$ cat src/rtl/dice_round_ctrl_if.sv
// Signal bundle between dice_round_ctrl and its surroundings.
// The DUT side is the slave modport; the button driver/display side is master.
// There is no valid/ready handshake: btn1/btn2 are raw asynchronous levels,
// and every output is a registered level except round_done, which is a
// one-cycle pulse. state_dbg mirrors the round FSM state for observation.
interface dice_round_ctrl_if;
  logic       btn1;
  logic       btn2;
  logic [2:0] dice1;
  logic [2:0] dice2;
  logic       rolled1;
  logic       rolled2;
  logic       show_active;
  logic       round_done;
  logic [1:0] state_dbg;

  modport master (
    output btn1, btn2,
    input  dice1, dice2, rolled1, rolled2, show_active, round_done, state_dbg
  );

  modport slave (
    input  btn1, btn2,
    output dice1, dice2, rolled1, rolled2, show_active, round_done, state_dbg
  );
endinterface

$ cat src/rtl/dice_round_ctrl.sv
// Two-player dice round sequencer.
// Synchronises both roll buttons, samples a free-running 1..6 counter on each
// player's first press of the round, holds the result in SHOW and then clears.
// Optional feature macro: DICE_AUTO_CLEAR_EN
//   defined   : SHOW clears itself after SHOW_CYCLES cycles, presses ignored.
//   undefined : SHOW holds until any press, which is consumed by the clear.
module dice_round_ctrl #(
  parameter int SHOW_CYCLES = 10_000_000
) (
  input logic              clk,
  input logic              rst,
  dice_round_ctrl_if.slave bus
);

  typedef enum logic [1:0] {
    ST_IDLE = 2'd0,
    ST_HALF = 2'd1,
    ST_SHOW = 2'd2
  } state_t;

  localparam logic [23:0] TIMER_INIT = 24'(SHOW_CYCLES - 1);

  // bit 0 belongs to player 1, bit 1 to player 2
  logic [1:0]  s1_q, s1_d;
  logic [1:0]  s2_q, s2_d;
  logic [1:0]  prev_q, prev_d;
  logic [1:0]  press;

  logic [2:0]  cnt_q, cnt_d;
  // The timer is reloaded on every SHOW entry in both builds; only the
  // auto-clear build consults it to leave SHOW.
  logic [23:0] timer_q, timer_d;

  state_t      state_q, state_d;
  logic [2:0]  dice1_q, dice1_d;
  logic [2:0]  dice2_q, dice2_d;
  logic        rolled1_q, rolled1_d;
  logic        rolled2_q, rolled2_d;
  logic        show_q, show_d;
  logic        done_q, done_d;
  logic        show_exit;

  // Synchroniser chain and edge detector; press is a single-cycle rise of s2.
  always_comb begin
    s1_d   = {bus.btn2, bus.btn1};
    s2_d   = s1_q;
    prev_d = s2_q;
    press  = s2_q & ~prev_q;
  end

  // Free-running die face counter 1..6, never 0 or 7.
  always_comb begin
    cnt_d = (cnt_q == 3'd6) ? 3'd1 : cnt_q + 3'd1;
  end

  // SHOW exit condition depends on the build flavour.
  always_comb begin
    show_exit = 1'b0;
`ifdef DICE_AUTO_CLEAR_EN
    show_exit = (timer_q == 24'd0);
`else
    show_exit = |press;
`endif
  end

  // Round FSM next-state and registered output values.
  always_comb begin
    state_d   = state_q;
    dice1_d   = dice1_q;
    dice2_d   = dice2_q;
    rolled1_d = rolled1_q;
    rolled2_d = rolled2_q;
    show_d    = show_q;
    done_d    = 1'b0;
    timer_d   = timer_q;
    case (state_q)
      ST_IDLE: begin
        if (press[0]) begin
          dice1_d   = cnt_q;
          rolled1_d = 1'b1;
        end
        if (press[1]) begin
          dice2_d   = cnt_q;
          rolled2_d = 1'b1;
        end
        if (&press) begin
          state_d = ST_SHOW;
          show_d  = 1'b1;
          timer_d = TIMER_INIT;
        end else if (|press) begin
          state_d = ST_HALF;
        end
      end
      ST_HALF: begin
        // Only the player who has not rolled yet may roll; no rerolls.
        if (!rolled1_q && press[0]) begin
          dice1_d   = cnt_q;
          rolled1_d = 1'b1;
          state_d   = ST_SHOW;
          show_d    = 1'b1;
          timer_d   = TIMER_INIT;
        end else if (!rolled2_q && press[1]) begin
          dice2_d   = cnt_q;
          rolled2_d = 1'b1;
          state_d   = ST_SHOW;
          show_d    = 1'b1;
          timer_d   = TIMER_INIT;
        end
      end
      ST_SHOW: begin
        if (show_exit) begin
          state_d   = ST_IDLE;
          dice1_d   = 3'd0;
          dice2_d   = 3'd0;
          rolled1_d = 1'b0;
          rolled2_d = 1'b0;
          show_d    = 1'b0;
          done_d    = 1'b1;
        end else if (timer_q != 24'd0) begin
          timer_d = timer_q - 24'd1;
        end
      end
      default: begin
        state_d = ST_IDLE;
      end
    endcase
  end

  // State register; synchroniser flops reset high so a held button is ignored.
  always_ff @(posedge clk) begin
    if (rst) begin
      s1_q      <= 2'b11;
      s2_q      <= 2'b11;
      prev_q    <= 2'b11;
      cnt_q     <= 3'd1;
      timer_q   <= 24'd0;
      state_q   <= ST_IDLE;
      dice1_q   <= 3'd0;
      dice2_q   <= 3'd0;
      rolled1_q <= 1'b0;
      rolled2_q <= 1'b0;
      show_q    <= 1'b0;
      done_q    <= 1'b0;
    end else begin
      s1_q      <= s1_d;
      s2_q      <= s2_d;
      prev_q    <= prev_d;
      cnt_q     <= cnt_d;
      timer_q   <= timer_d;
      state_q   <= state_d;
      dice1_q   <= dice1_d;
      dice2_q   <= dice2_d;
      rolled1_q <= rolled1_d;
      rolled2_q <= rolled2_d;
      show_q    <= show_d;
      done_q    <= done_d;
    end
  end

  assign bus.dice1       = dice1_q;
  assign bus.dice2       = dice2_q;
  assign bus.rolled1     = rolled1_q;
  assign bus.rolled2     = rolled2_q;
  assign bus.show_active = show_q;
  assign bus.round_done  = done_q;
  assign bus.state_dbg   = state_q;

endmodule
$ cat src/flat_wrapper.sv
// flat-port wrapper written by rule: the top's interface ports become plain ports
module dice_round_ctrl_flat 
#(
  parameter int SHOW_CYCLES = 10_000_000
)
  (clk, rst, bus_btn1, bus_btn2, bus_dice1, bus_dice2, bus_rolled1, bus_rolled2, bus_show_active, bus_round_done, bus_state_dbg);
  dice_round_ctrl_if bus_i ();
  input logic clk;
  input logic rst;
  input wire logic [$bits(bus_i.btn1)-1:0] bus_btn1;
  input wire logic [$bits(bus_i.btn2)-1:0] bus_btn2;
  output wire logic [$bits(bus_i.dice1)-1:0] bus_dice1;
  output wire logic [$bits(bus_i.dice2)-1:0] bus_dice2;
  output wire logic [$bits(bus_i.rolled1)-1:0] bus_rolled1;
  output wire logic [$bits(bus_i.rolled2)-1:0] bus_rolled2;
  output wire logic [$bits(bus_i.show_active)-1:0] bus_show_active;
  output wire logic [$bits(bus_i.round_done)-1:0] bus_round_done;
  output wire logic [$bits(bus_i.state_dbg)-1:0] bus_state_dbg;
  assign bus_i.btn1 = bus_btn1;
  assign bus_i.btn2 = bus_btn2;
  assign bus_dice1 = bus_i.dice1;
  assign bus_dice2 = bus_i.dice2;
  assign bus_rolled1 = bus_i.rolled1;
  assign bus_rolled2 = bus_i.rolled2;
  assign bus_show_active = bus_i.show_active;
  assign bus_round_done = bus_i.round_done;
  assign bus_state_dbg = bus_i.state_dbg;
  dice_round_ctrl #(.SHOW_CYCLES(SHOW_CYCLES)) u_core (.clk(clk), .rst(rst), .bus(bus_i));
endmodule
$ cat config.mk
export PLATFORM = ihp-sg13g2
export DESIGN_NAME = dice_round_ctrl_flat
export DESIGN_NICKNAME = d
export VERILOG_FILES = /design/src/rtl/dice_round_ctrl_if.sv /design/src/rtl/dice_round_ctrl.sv /design/src/flat_wrapper.sv
export SDC_FILE = /design/constraint.sdc
export NUM_CORES = 1
export LEC_CHECK = 0
export BUFFER_PORTS_ARGS = -buffer_cell sg13g2_buf_2
export CELL_PAD_IN_SITES_DETAIL_PLACEMENT = 2
export CELL_PAD_IN_SITES_GLOBAL_PLACEMENT = 2
export CORE_MARGIN = 22
export CORE_UTILIZATION = 30
export DETAILED_ROUTE_END_ITERATION = 16
export GPL_TIMING_DRIVEN = 0
export PLACE_DENSITY_LB_ADDON = 0.2
export SYNTH_ARGS = -nofsm -noshare
export SYNTH_HDL_FRONTEND = slang
export SYNTH_SLANG_ARGS = --single-unit
$ cat constraint.sdc
create_clock -name clk -period 1.7 [get_ports clk]
set_input_delay 0.34 -clock clk [delete_from_list [all_inputs] [get_ports clk]]
set_output_delay 0.34 -clock clk [all_outputs]
set_load 0.01 [all_outputs]
# [Word level (Yosys, flattened, before mapping)]
# Index checks and enable logic that the tools add are counted.
[op_classes] reduce_logical=14 n_bitwise=3 n_eq_ne=12 mux=26 add_sub_neg=1
[op_table] op="$mux W3" n=6
[op_table] op="$pmux W3 S3" n=2
[op_table] op="$ne A2 B1 Y1 const B" n=6
[op_table] op="$mux W2" n=5
[op_table] op="$mux W1" n=9
[op_table] op="$pmux W1 S3" n=3
[op_table] op="$reduce_and A4 Y1" n=2
[op_table] op="$ne A3 B1 Y1 const B" n=2
[op_table] op="$pmux W2 S3" n=1
[op_table] op="$reduce_or A2 Y1" n=3
[op_table] op="$reduce_and A5 Y1" n=1
[op_table] op="$add A3 B1 Y3 const B" n=1
[op_table] op="$eq A3 B3 Y1 const B" n=1
[op_table] op="$reduce_and A3 Y1" n=1
[op_table] op="$reduce_bool A3 Y1" n=1
[op_table] op="$and A2 B2 Y2" n=1
[op_table] op="$eq A2 B1 Y1 const B" n=1
[op_table] op="$eq A2 B2 Y1 const B" n=1
[op_table] op="$logic_and A1 B1 Y1" n=2
[op_table] op="$logic_not A1 Y1" n=2
[op_table] op="$logic_not A2 Y1" n=1
[op_table] op="$ne A2 B2 Y1 const B" n=1
[op_table] op="$not A2 Y2" n=1
[op_table] op="$reduce_and A2 Y1" n=1
[op_table] op="$not A1 Y1" n=1
[word_totals] in_bits=4 wordCells=67 output_inout_bits=12 ff_bits=21

# [Depth between registers and ports, before layout]
# Gate-level depths: netlist of the first run.
[logic_depth] ltp_word=6 depth_mapped=4 ltp_nobuf=4

# [Worst setup path before layout of the first run]
# No wires, ideal clock.
[synth_timing] path_type="register -> register" startpoint="register u_core.s2_q[0] (netlist: u_core.prev_d[0])" endpoint="register u_core.dice2_q[1] (netlist: u_core.bus.dice2[1])" setup_slack_ns=0.685 setup_time_ns=0.122 path_buffers=0 arrival_time_ns=0.893 synth_period_minus_slack_ns=1.015 stages_incl_launch_ff=5 required_time_ns=1.578 path_cell_list="dfrbpq_1 > nor2b_2 > nand2_2 > a221oi_1 > mux2_1"
[synth_via] elab_chain_cells=4 elab_cells_between_ends=6 cone_classes="eq/ne: 2; bitwise: 1; reduce/logical: 3"
[synth_lines] item="start, declared" line="dice_round_ctrl.sv:25" text="logic [1:0] s2_q, s2_d;"
[synth_lines] item="start signal, assigned" line="dice_round_ctrl.sv:133" text="s2_q <= 2'b11;"
[synth_lines] item="start signal, assigned" line="dice_round_ctrl.sv:146" text="s2_q <= s2_d;"
[synth_lines] item="$and A2 B2 Y2 *" line="dice_round_ctrl.sv:48" text="press = s2_q & ~prev_q;"
[synth_lines] item="$reduce_or A2 Y1 or $logic_and A1 B1 Y1 (tied branches)" line="dice_round_ctrl.sv:62, dice_round_ctrl.sv:96"
[synth_lines] item="$ne A2 B1 Y1 (no source line) or $ne A2 B2 Y1 (tied branches)"
[synth_lines] item="$reduce_and A5 Y1 (no source line) *"
[synth_lines] item="end signal, assigned" line="dice_round_ctrl.sv:152" text="dice2_q <= dice2_d;"
[synth_lines] item="end, declared" line="dice_round_ctrl.sv:36" text="logic [2:0] dice2_q, dice2_d;"
# Every way passes the cells marked *; elsewhere a longest branch is shown, timed or not.
# A chain may end at the register's enable or synchronous reset.

# [Worst setup path after layout of the first run]
[layout_timing] startpoint="register u_core.state_q[1] (netlist: u_core.bus.state_dbg[1])" endpoint="register u_core.dice2_q[1] (netlist: u_core.bus.dice2[1])"
[layout_via] elab_chain_cells=3 elab_cells_between_ends=10 cone_classes="eq/ne: 6; mux: 1; reduce/logical: 3"
[layout_lines] item="start, declared" line="dice_round_ctrl.sv:34" text="state_t state_q, state_d;"
[layout_lines] item="start signal, assigned" line="dice_round_ctrl.sv:150" text="state_q <= state_d;"
[layout_lines] item="$eq A2 B1 Y1 (tied with other cells)" line="dice_round_ctrl.sv:76" text="case (state_q)"
[layout_lines] item="$ne A2 B2 Y1 (no source line) (tied with other cells)"
[layout_lines] item="$reduce_and A5 Y1 (no source line)"
# Parallel ways exist; a longest one is shown, timed or not.

==> results.toml, run 1 <==
[status]
outcome = "complete, no violations"

[sta]
final_hold_viol_count = 0
final_max_slew_viol_count = 0
worst_pin_slew_ps = 371
fin_setup_tns_ps = 0
rsz0062_at_grt = "false"
setup_viol = 0
skew_ps = 2.91
slew-limit-headroom = 0.852
final.min_clock_period_ps = 1180
fanout_violations = 0
period_share = 0.693
max_freq_mhz = 849

[clock_tree]
h-tree-depth = 2
postCtsHoldBufs = 0
post_cts_resized = 0
post-cts-setup-buffer-count = 0
clkTransAtPathRegs_ps = 50
cts.sinks = 21
clockBufferDepth = 2
root_buffer = "buf_4"
clock_latency_ps = 190
cts_tree = "built"
cts_inserted_buffers = 5

[global_routing]
antenna_found_initial = 0
overflow = 0
grt_max_degree = 9
grt_pass1_vias = 770
grt_pass1_wl_mm = 4.87
gr-usage-all-layers = 0.0323

[pwr]
switching_share = 0.164
intPower_mw = 0.817
ir_worst_vdd_mv = 1.85
p_leak_nw = 207
p_switching_mw = 0.161
clockPowerShare = 0.236
power_mw = 0.978
combPwrFrac = 0.063
power.density_nw_per_um2 = 467
p_seq_frac = 0.701

[logic_synthesis]
synth_compound_area_frac = 0.0820
syn_inst = 89
synthSimpleGateAreaFrac = 0.216
synthesis.area_sq_um = 1700
synth_xor_xnor_area_share = 0.00852
synthMuxAreaShare = 0.0639
avgSynthCellArea_sq_um = 19.1
synth_comb_area_leader = "simple AND/OR/NAND/NOR gates"
yosysSeqAreaShare = 0.604
ys_warn_count = 1
ys_ff_latch = 21
synth_cell_types = 24

[placement]
dp_hpwl_mm = 2.39
portBuffers = 15
gp_congestion = 0.469

[worst_setup_path]
critical_path_required_ps = 1780
critical_path_class = "register to register"
path_max_fanout = 8
critPathArrivalTime_ps = 1250
critPathBufInv = 1
cpPeakStageDelay_ps = 350
critPathLaunchType = "register"
worst_setup_path_end_kind = "register"
path_cells = "buf_1 > nor2b_1 > a221oi_1 > mux2_1"
cp_slowest_cell = "a221oi_1"
cp_top_family = "compound AO/OA/AOI/OAI gates"

[layout]
multi_input_area_sq_um = 631
final-seq-area_sq_um = 1030
layout.nets = 138
n_antenna_cell = 0
area_growth_pct = 23.0
n_fill_cell = 377
drive_gt1_frac = 0.170

[route]
drt_iter0_drc = 36
drt_drc_violations_left = 0
vias = 679
metal3WireLength_mm = 1.23
final_antenna_net_count = 0
wl_metal4_um = 12
wl_metal2_mm = 1.82
vias_per_cell = 5.03
drt-total-wl_mm = 3.07
drt-wirelength-per-cell_um = 22.7
top_layer_used = "Metal4"
drt_pass1_iterations = 4

[die]
dieArea_sq_um = 14200
rows = 19
core_sq_um = 5380
io_pins = 16
floorplan.initialDensity = 0.317
die_h_um = 119
well_tap_count = 0
die_x_um = 119

[hold_path]
hp-class = "register to register"

[run]
drv_cap = 0
[state kept, by name (all words and copies together) (netlist names)]
name / cells
u_core.bus.round_done: 1
u_core.bus.rolled1: 1
u_core.bus.state_dbg: 2
u_core.bus.rolled2: 1
u_core.bus.dice1: 3
u_core.cnt_q: 3
u_core.prev_q: 2
u_core.s1_q: 2
u_core.bus.dice2: 3
u_core.bus.show_active: 1
u_core.prev_d: 2
[layout by cell type (no fill, tap or decap), drive strengths merged]
cell / count
buf: 25
dfrbpq: 21
tiehi: 21
nor2b: 9
a21oi: 8
nor2: 7
inv: 7
nor3: 6
mux2: 6
or2: 6
nand2b: 4
o21ai: 3
and2: 2
a221oi: 2
nand2: 2
nand3b: 1
a22oi: 1
or3: 1
and3: 1
xnor2: 1
nor4: 1
[worst register-to-register path, stage delays in order, from the launching register on]
cell	delay, ps
dfrbpq_1	190
buf_1	140
nor2b_1	140
a221oi_1	350
mux2_1	230
[cell families after synthesis]
kind of cell	count (synthesis)
compound gates	14
xor+xnor	1
buf+inv	6
flops	21
mux	6
other cells	1
simple gates	40
[final cells by class]
cell class | instances | share of cell area
Buffer | 2 | 0.00693
Clock buffer | 5 | 0.0346
Timing Repair Buffer | 18 | 0.0753
Inverter | 4 | 0.0104
Tie cell | 21 | 0.0727
Sequential cell | 21 | 0.491
Clock inverter | 3 | 0.00779
Multi-Input combinational cell | 61 | 0.301
[final timing paths]
check                                            start  slack, ps                                   end  cells past startpoint
hold / removal    u_core.bus.state_dbg[1]$_SDFFE_PP0P_        280  u_core.bus.state_dbg[0]$_SDFFE_PP0P_                      1
hold reg to reg   u_core.bus.state_dbg[1]$_SDFFE_PP0P_        280  u_core.bus.state_dbg[0]$_SDFFE_PP0P_                      1
setup reg to reg  u_core.bus.state_dbg[1]$_SDFFE_PP0P_        520      u_core.bus.dice2[1]$_SDFFE_PP0P_                      4
setup / recovery  u_core.bus.state_dbg[1]$_SDFFE_PP0P_        520      u_core.bus.dice2[1]$_SDFFE_PP0P_                      4
[synthesized netlist by cell type]
cell type,n,area [sq um]
and2_1,2,18.1
tiehi,1,7.26
inv_1,4,21.8
nand3b_1,1,12.7
or2_1,5,45.4
a221oi_1,2,29.0
a21oi_1,8,72.6
o21ai_1,3,27.2
buf_1,2,14.5
and3_1,1,12.7
nor2b_2,1,12.7
nand2_2,1,10.9
mux2_1,6,109
nor2_1,7,50.8
a22oi_1,1,10.8
nor2b_1,8,72.6
xnor2_1,1,14.5
dfrbpq_1,21,1030
or3_1,1,12.7
or2_2,1,10.9
nor3_1,6,54.4
nor4_1,1,10.9
nand2_1,1,7.26
nand2b_1,4,36.3
[metrics by stage]
stage	area [sq um]	utilization	cells	hold slack, ps	setup slack, ps
floorplan	1850	-	109	266	685
global placement	1980	0.369	124	268	551
detailed placement	2010	0.373	127	267	523
CTS	2100	0.390	135	278	505
global route	2100	0.390	135	296	429
finish	2100	0.390	135	278	522
[metal layers]
metal,vias up,track usage
Metal2,286,0.0847
Metal1,391,-
Metal5,-,0
Metal4,0,0
Metal3,2,0.0490
[power groups by stage]
stage | combinational, mW | sequential, mW | clock, mW
floorplan | 0.0382 | 0.694 | 0
global placement | 0.0586 | 0.693 | 0
detailed placement | 0.0624 | 0.694 | 0
CTS | 0.0627 | 0.685 | 0.240
global route | 0.0701 | 0.687 | 0.259
finish | 0.0618 | 0.685 | 0.231
Note: power is estimated with default switching activity, not from simulation.
==> run 2: changes to the inputs <==
- clock period: 1.7 -> 1.09 ns (I/O delays scaled with it)
==> results.toml, run 2 (synthesis results as in run 1) <==
[status]
outcome = "complete, no violations"

[worst_setup_path]
critical_path_required_ps = 1170
cpPeakStageDelay_ps = 220
cp_slowest_cell = "nor2b_2"
r2r-start = "u_core.prev_d[0]$_SDFF_PP1_"
worst_setup_path_end_kind = "register"
path_max_fanout = 8
cp_top_family = "simple AND/OR/NAND/NOR gates"
crit_start = "u_core.prev_d[0]$_SDFF_PP1_"
critPathBufInv = 1
critPathLaunchType = "register"
critPathArrivalTime_ps = 1100
path_cells = "nor2b_2 > nand2_2 > a221oi_1 > buf_2 > mux2_1"
critical_path_class = "register to register"

[global_routing]
grt_max_degree = 9
grt_util_metal3 = 0.0487
grt_pass1_vias = 770
use_metal2 = 0.0853
grt_use_metal4 = 0
grt_pass1_wl_mm = 4.88
antenna_found_initial = 0
overflow = 0
grt-busiest-layer = "Metal2"
gr-usage-all-layers = 0.0323

[clock_tree]
h-tree-depth = 2
cts_inserted_buffers = 5
root_buffer = "buf_4"
clockBufferDepth = 2
postCtsHoldBufs = 0
clock_latency_ps = 190
clkTransAtPathRegs_ps = 40
cts.sinks = 21
cts_tree = "built"

[die]
io_pins = 16
dieArea_sq_um = 14200
floorplan.initialDensity = 0.317
rows = 19
well_tap_count = 0
die_x_um = 119
die_h_um = 119
core_sq_um = 5380

[hold_path]
hp-class = "input port to register"
hp-start = "bus_btn1"

[layout]
layout_common_cells = "dfrbpq_1, tiehi, buf_2"
area_growth_pct = 25.1
n_antenna_cell = 0
drive_gt1_frac = 0.203
design_area_sq_um = 2130
layout.nets = 141

[sta]
final.min_clock_period_ps = 1030
fanout_violations = 0
setup_viol = 0
final_max_slew_viol_count = 0
skew_ps = 2.76
period_share = 0.944
worst_pin_slew_ps = 188
max_freq_mhz = 972
worst_slack_ps = 61.4
final_hold_viol_count = 0
rsz0062_at_grt = "false"
slew-limit-headroom = 0.925

[route]
drt_iter0_drc = 42
vias_per_cell = 5.04
drt-wirelength-per-cell_um = 22.4
drt_drc_violations_left = 0
drt_pass1_iterations = 4
vias = 696
drt-total-wl_mm = 3.09
final_antenna_net_count = 0

[placement]
dp_hpwl_mm = 2.39
gp_congestion = 0.469
portBuffers = 15
pre_cts_ws_ps = -87.4
place_area_sq_um = 2010

[pwr]
power.density_nw_per_um2 = 716
p_leak_nw = 204
ir_worst_vdd_mv = 5.05

[run]
drv_cap = 0
==> run 2: timing repair <==
action,in CTS,in global routing
endpoints found under the hold margin,0,0
pin swaps,2,0
gates resized for setup,1,2
setup buffers,3,0
setup endpoints to repair,7,7
==> run 2: per-layer routing <==
metal	vias up	wire [um]
Metal5	-	0
Metal4	0	0
Metal2	298	1850
Metal1	398	-
Metal3	0	1240
==> run 2: where the power goes <==
part           total, mW  internal (mW)  switching [mW]
Sequential          1.07           1.06          0.0142
Combinational     0.0997         0.0449          0.0547
Clock              0.359          0.177           0.181
==> run 2: metrics by stage <==
| stage | utilization | hold WS, ps | cells | setup TNS [ps] | total power, mW |
|---|---|---|---|---|---|
| detailed placement | 0.373 | 267 | 127 | -380 | 1.18 |
| CTS | 0.395 | 185 | 138 | 0 | 1.54 |
| global placement | 0.369 | 268 | 124 | -176 | 1.17 |
| finish | 0.396 | 191 | 138 | 0 | 1.53 |
| global route | 0.396 | 178 | 138 | 0 | 1.59 |
| floorplan | - | 266 | 109 | 0 | 1.14 |
==> run 2: worst paths after layout <==
| kind | endpoint | slack (ps) | cells past startpoint |
|---|---|---|---|
| setup / recovery | u_core.bus.dice2[1]$_SDFFE_PP0P_ | 60 | 5 |
| hold / removal | u_core.s1_q[0]$_SDFF_PP1_ | 190 | 2 |
| setup reg to reg | u_core.bus.dice2[1]$_SDFFE_PP0P_ | 60 | 5 |
| hold reg to reg | u_core.bus.state_dbg[0]$_SDFFE_PP0P_ | 280 | 1 |
==> run 2: cell type report <==
type,instances,area [sq um]
Sequential cell,21,1030
Inverter,4,21.8
Timing Repair Buffer,21,185
Tie cell,21,152
Fill cell,377,3250
Multi-Input combinational cell,61,640
Buffer,2,14.5
Clock buffer,5,72.6
Clock inverter,3,16.3
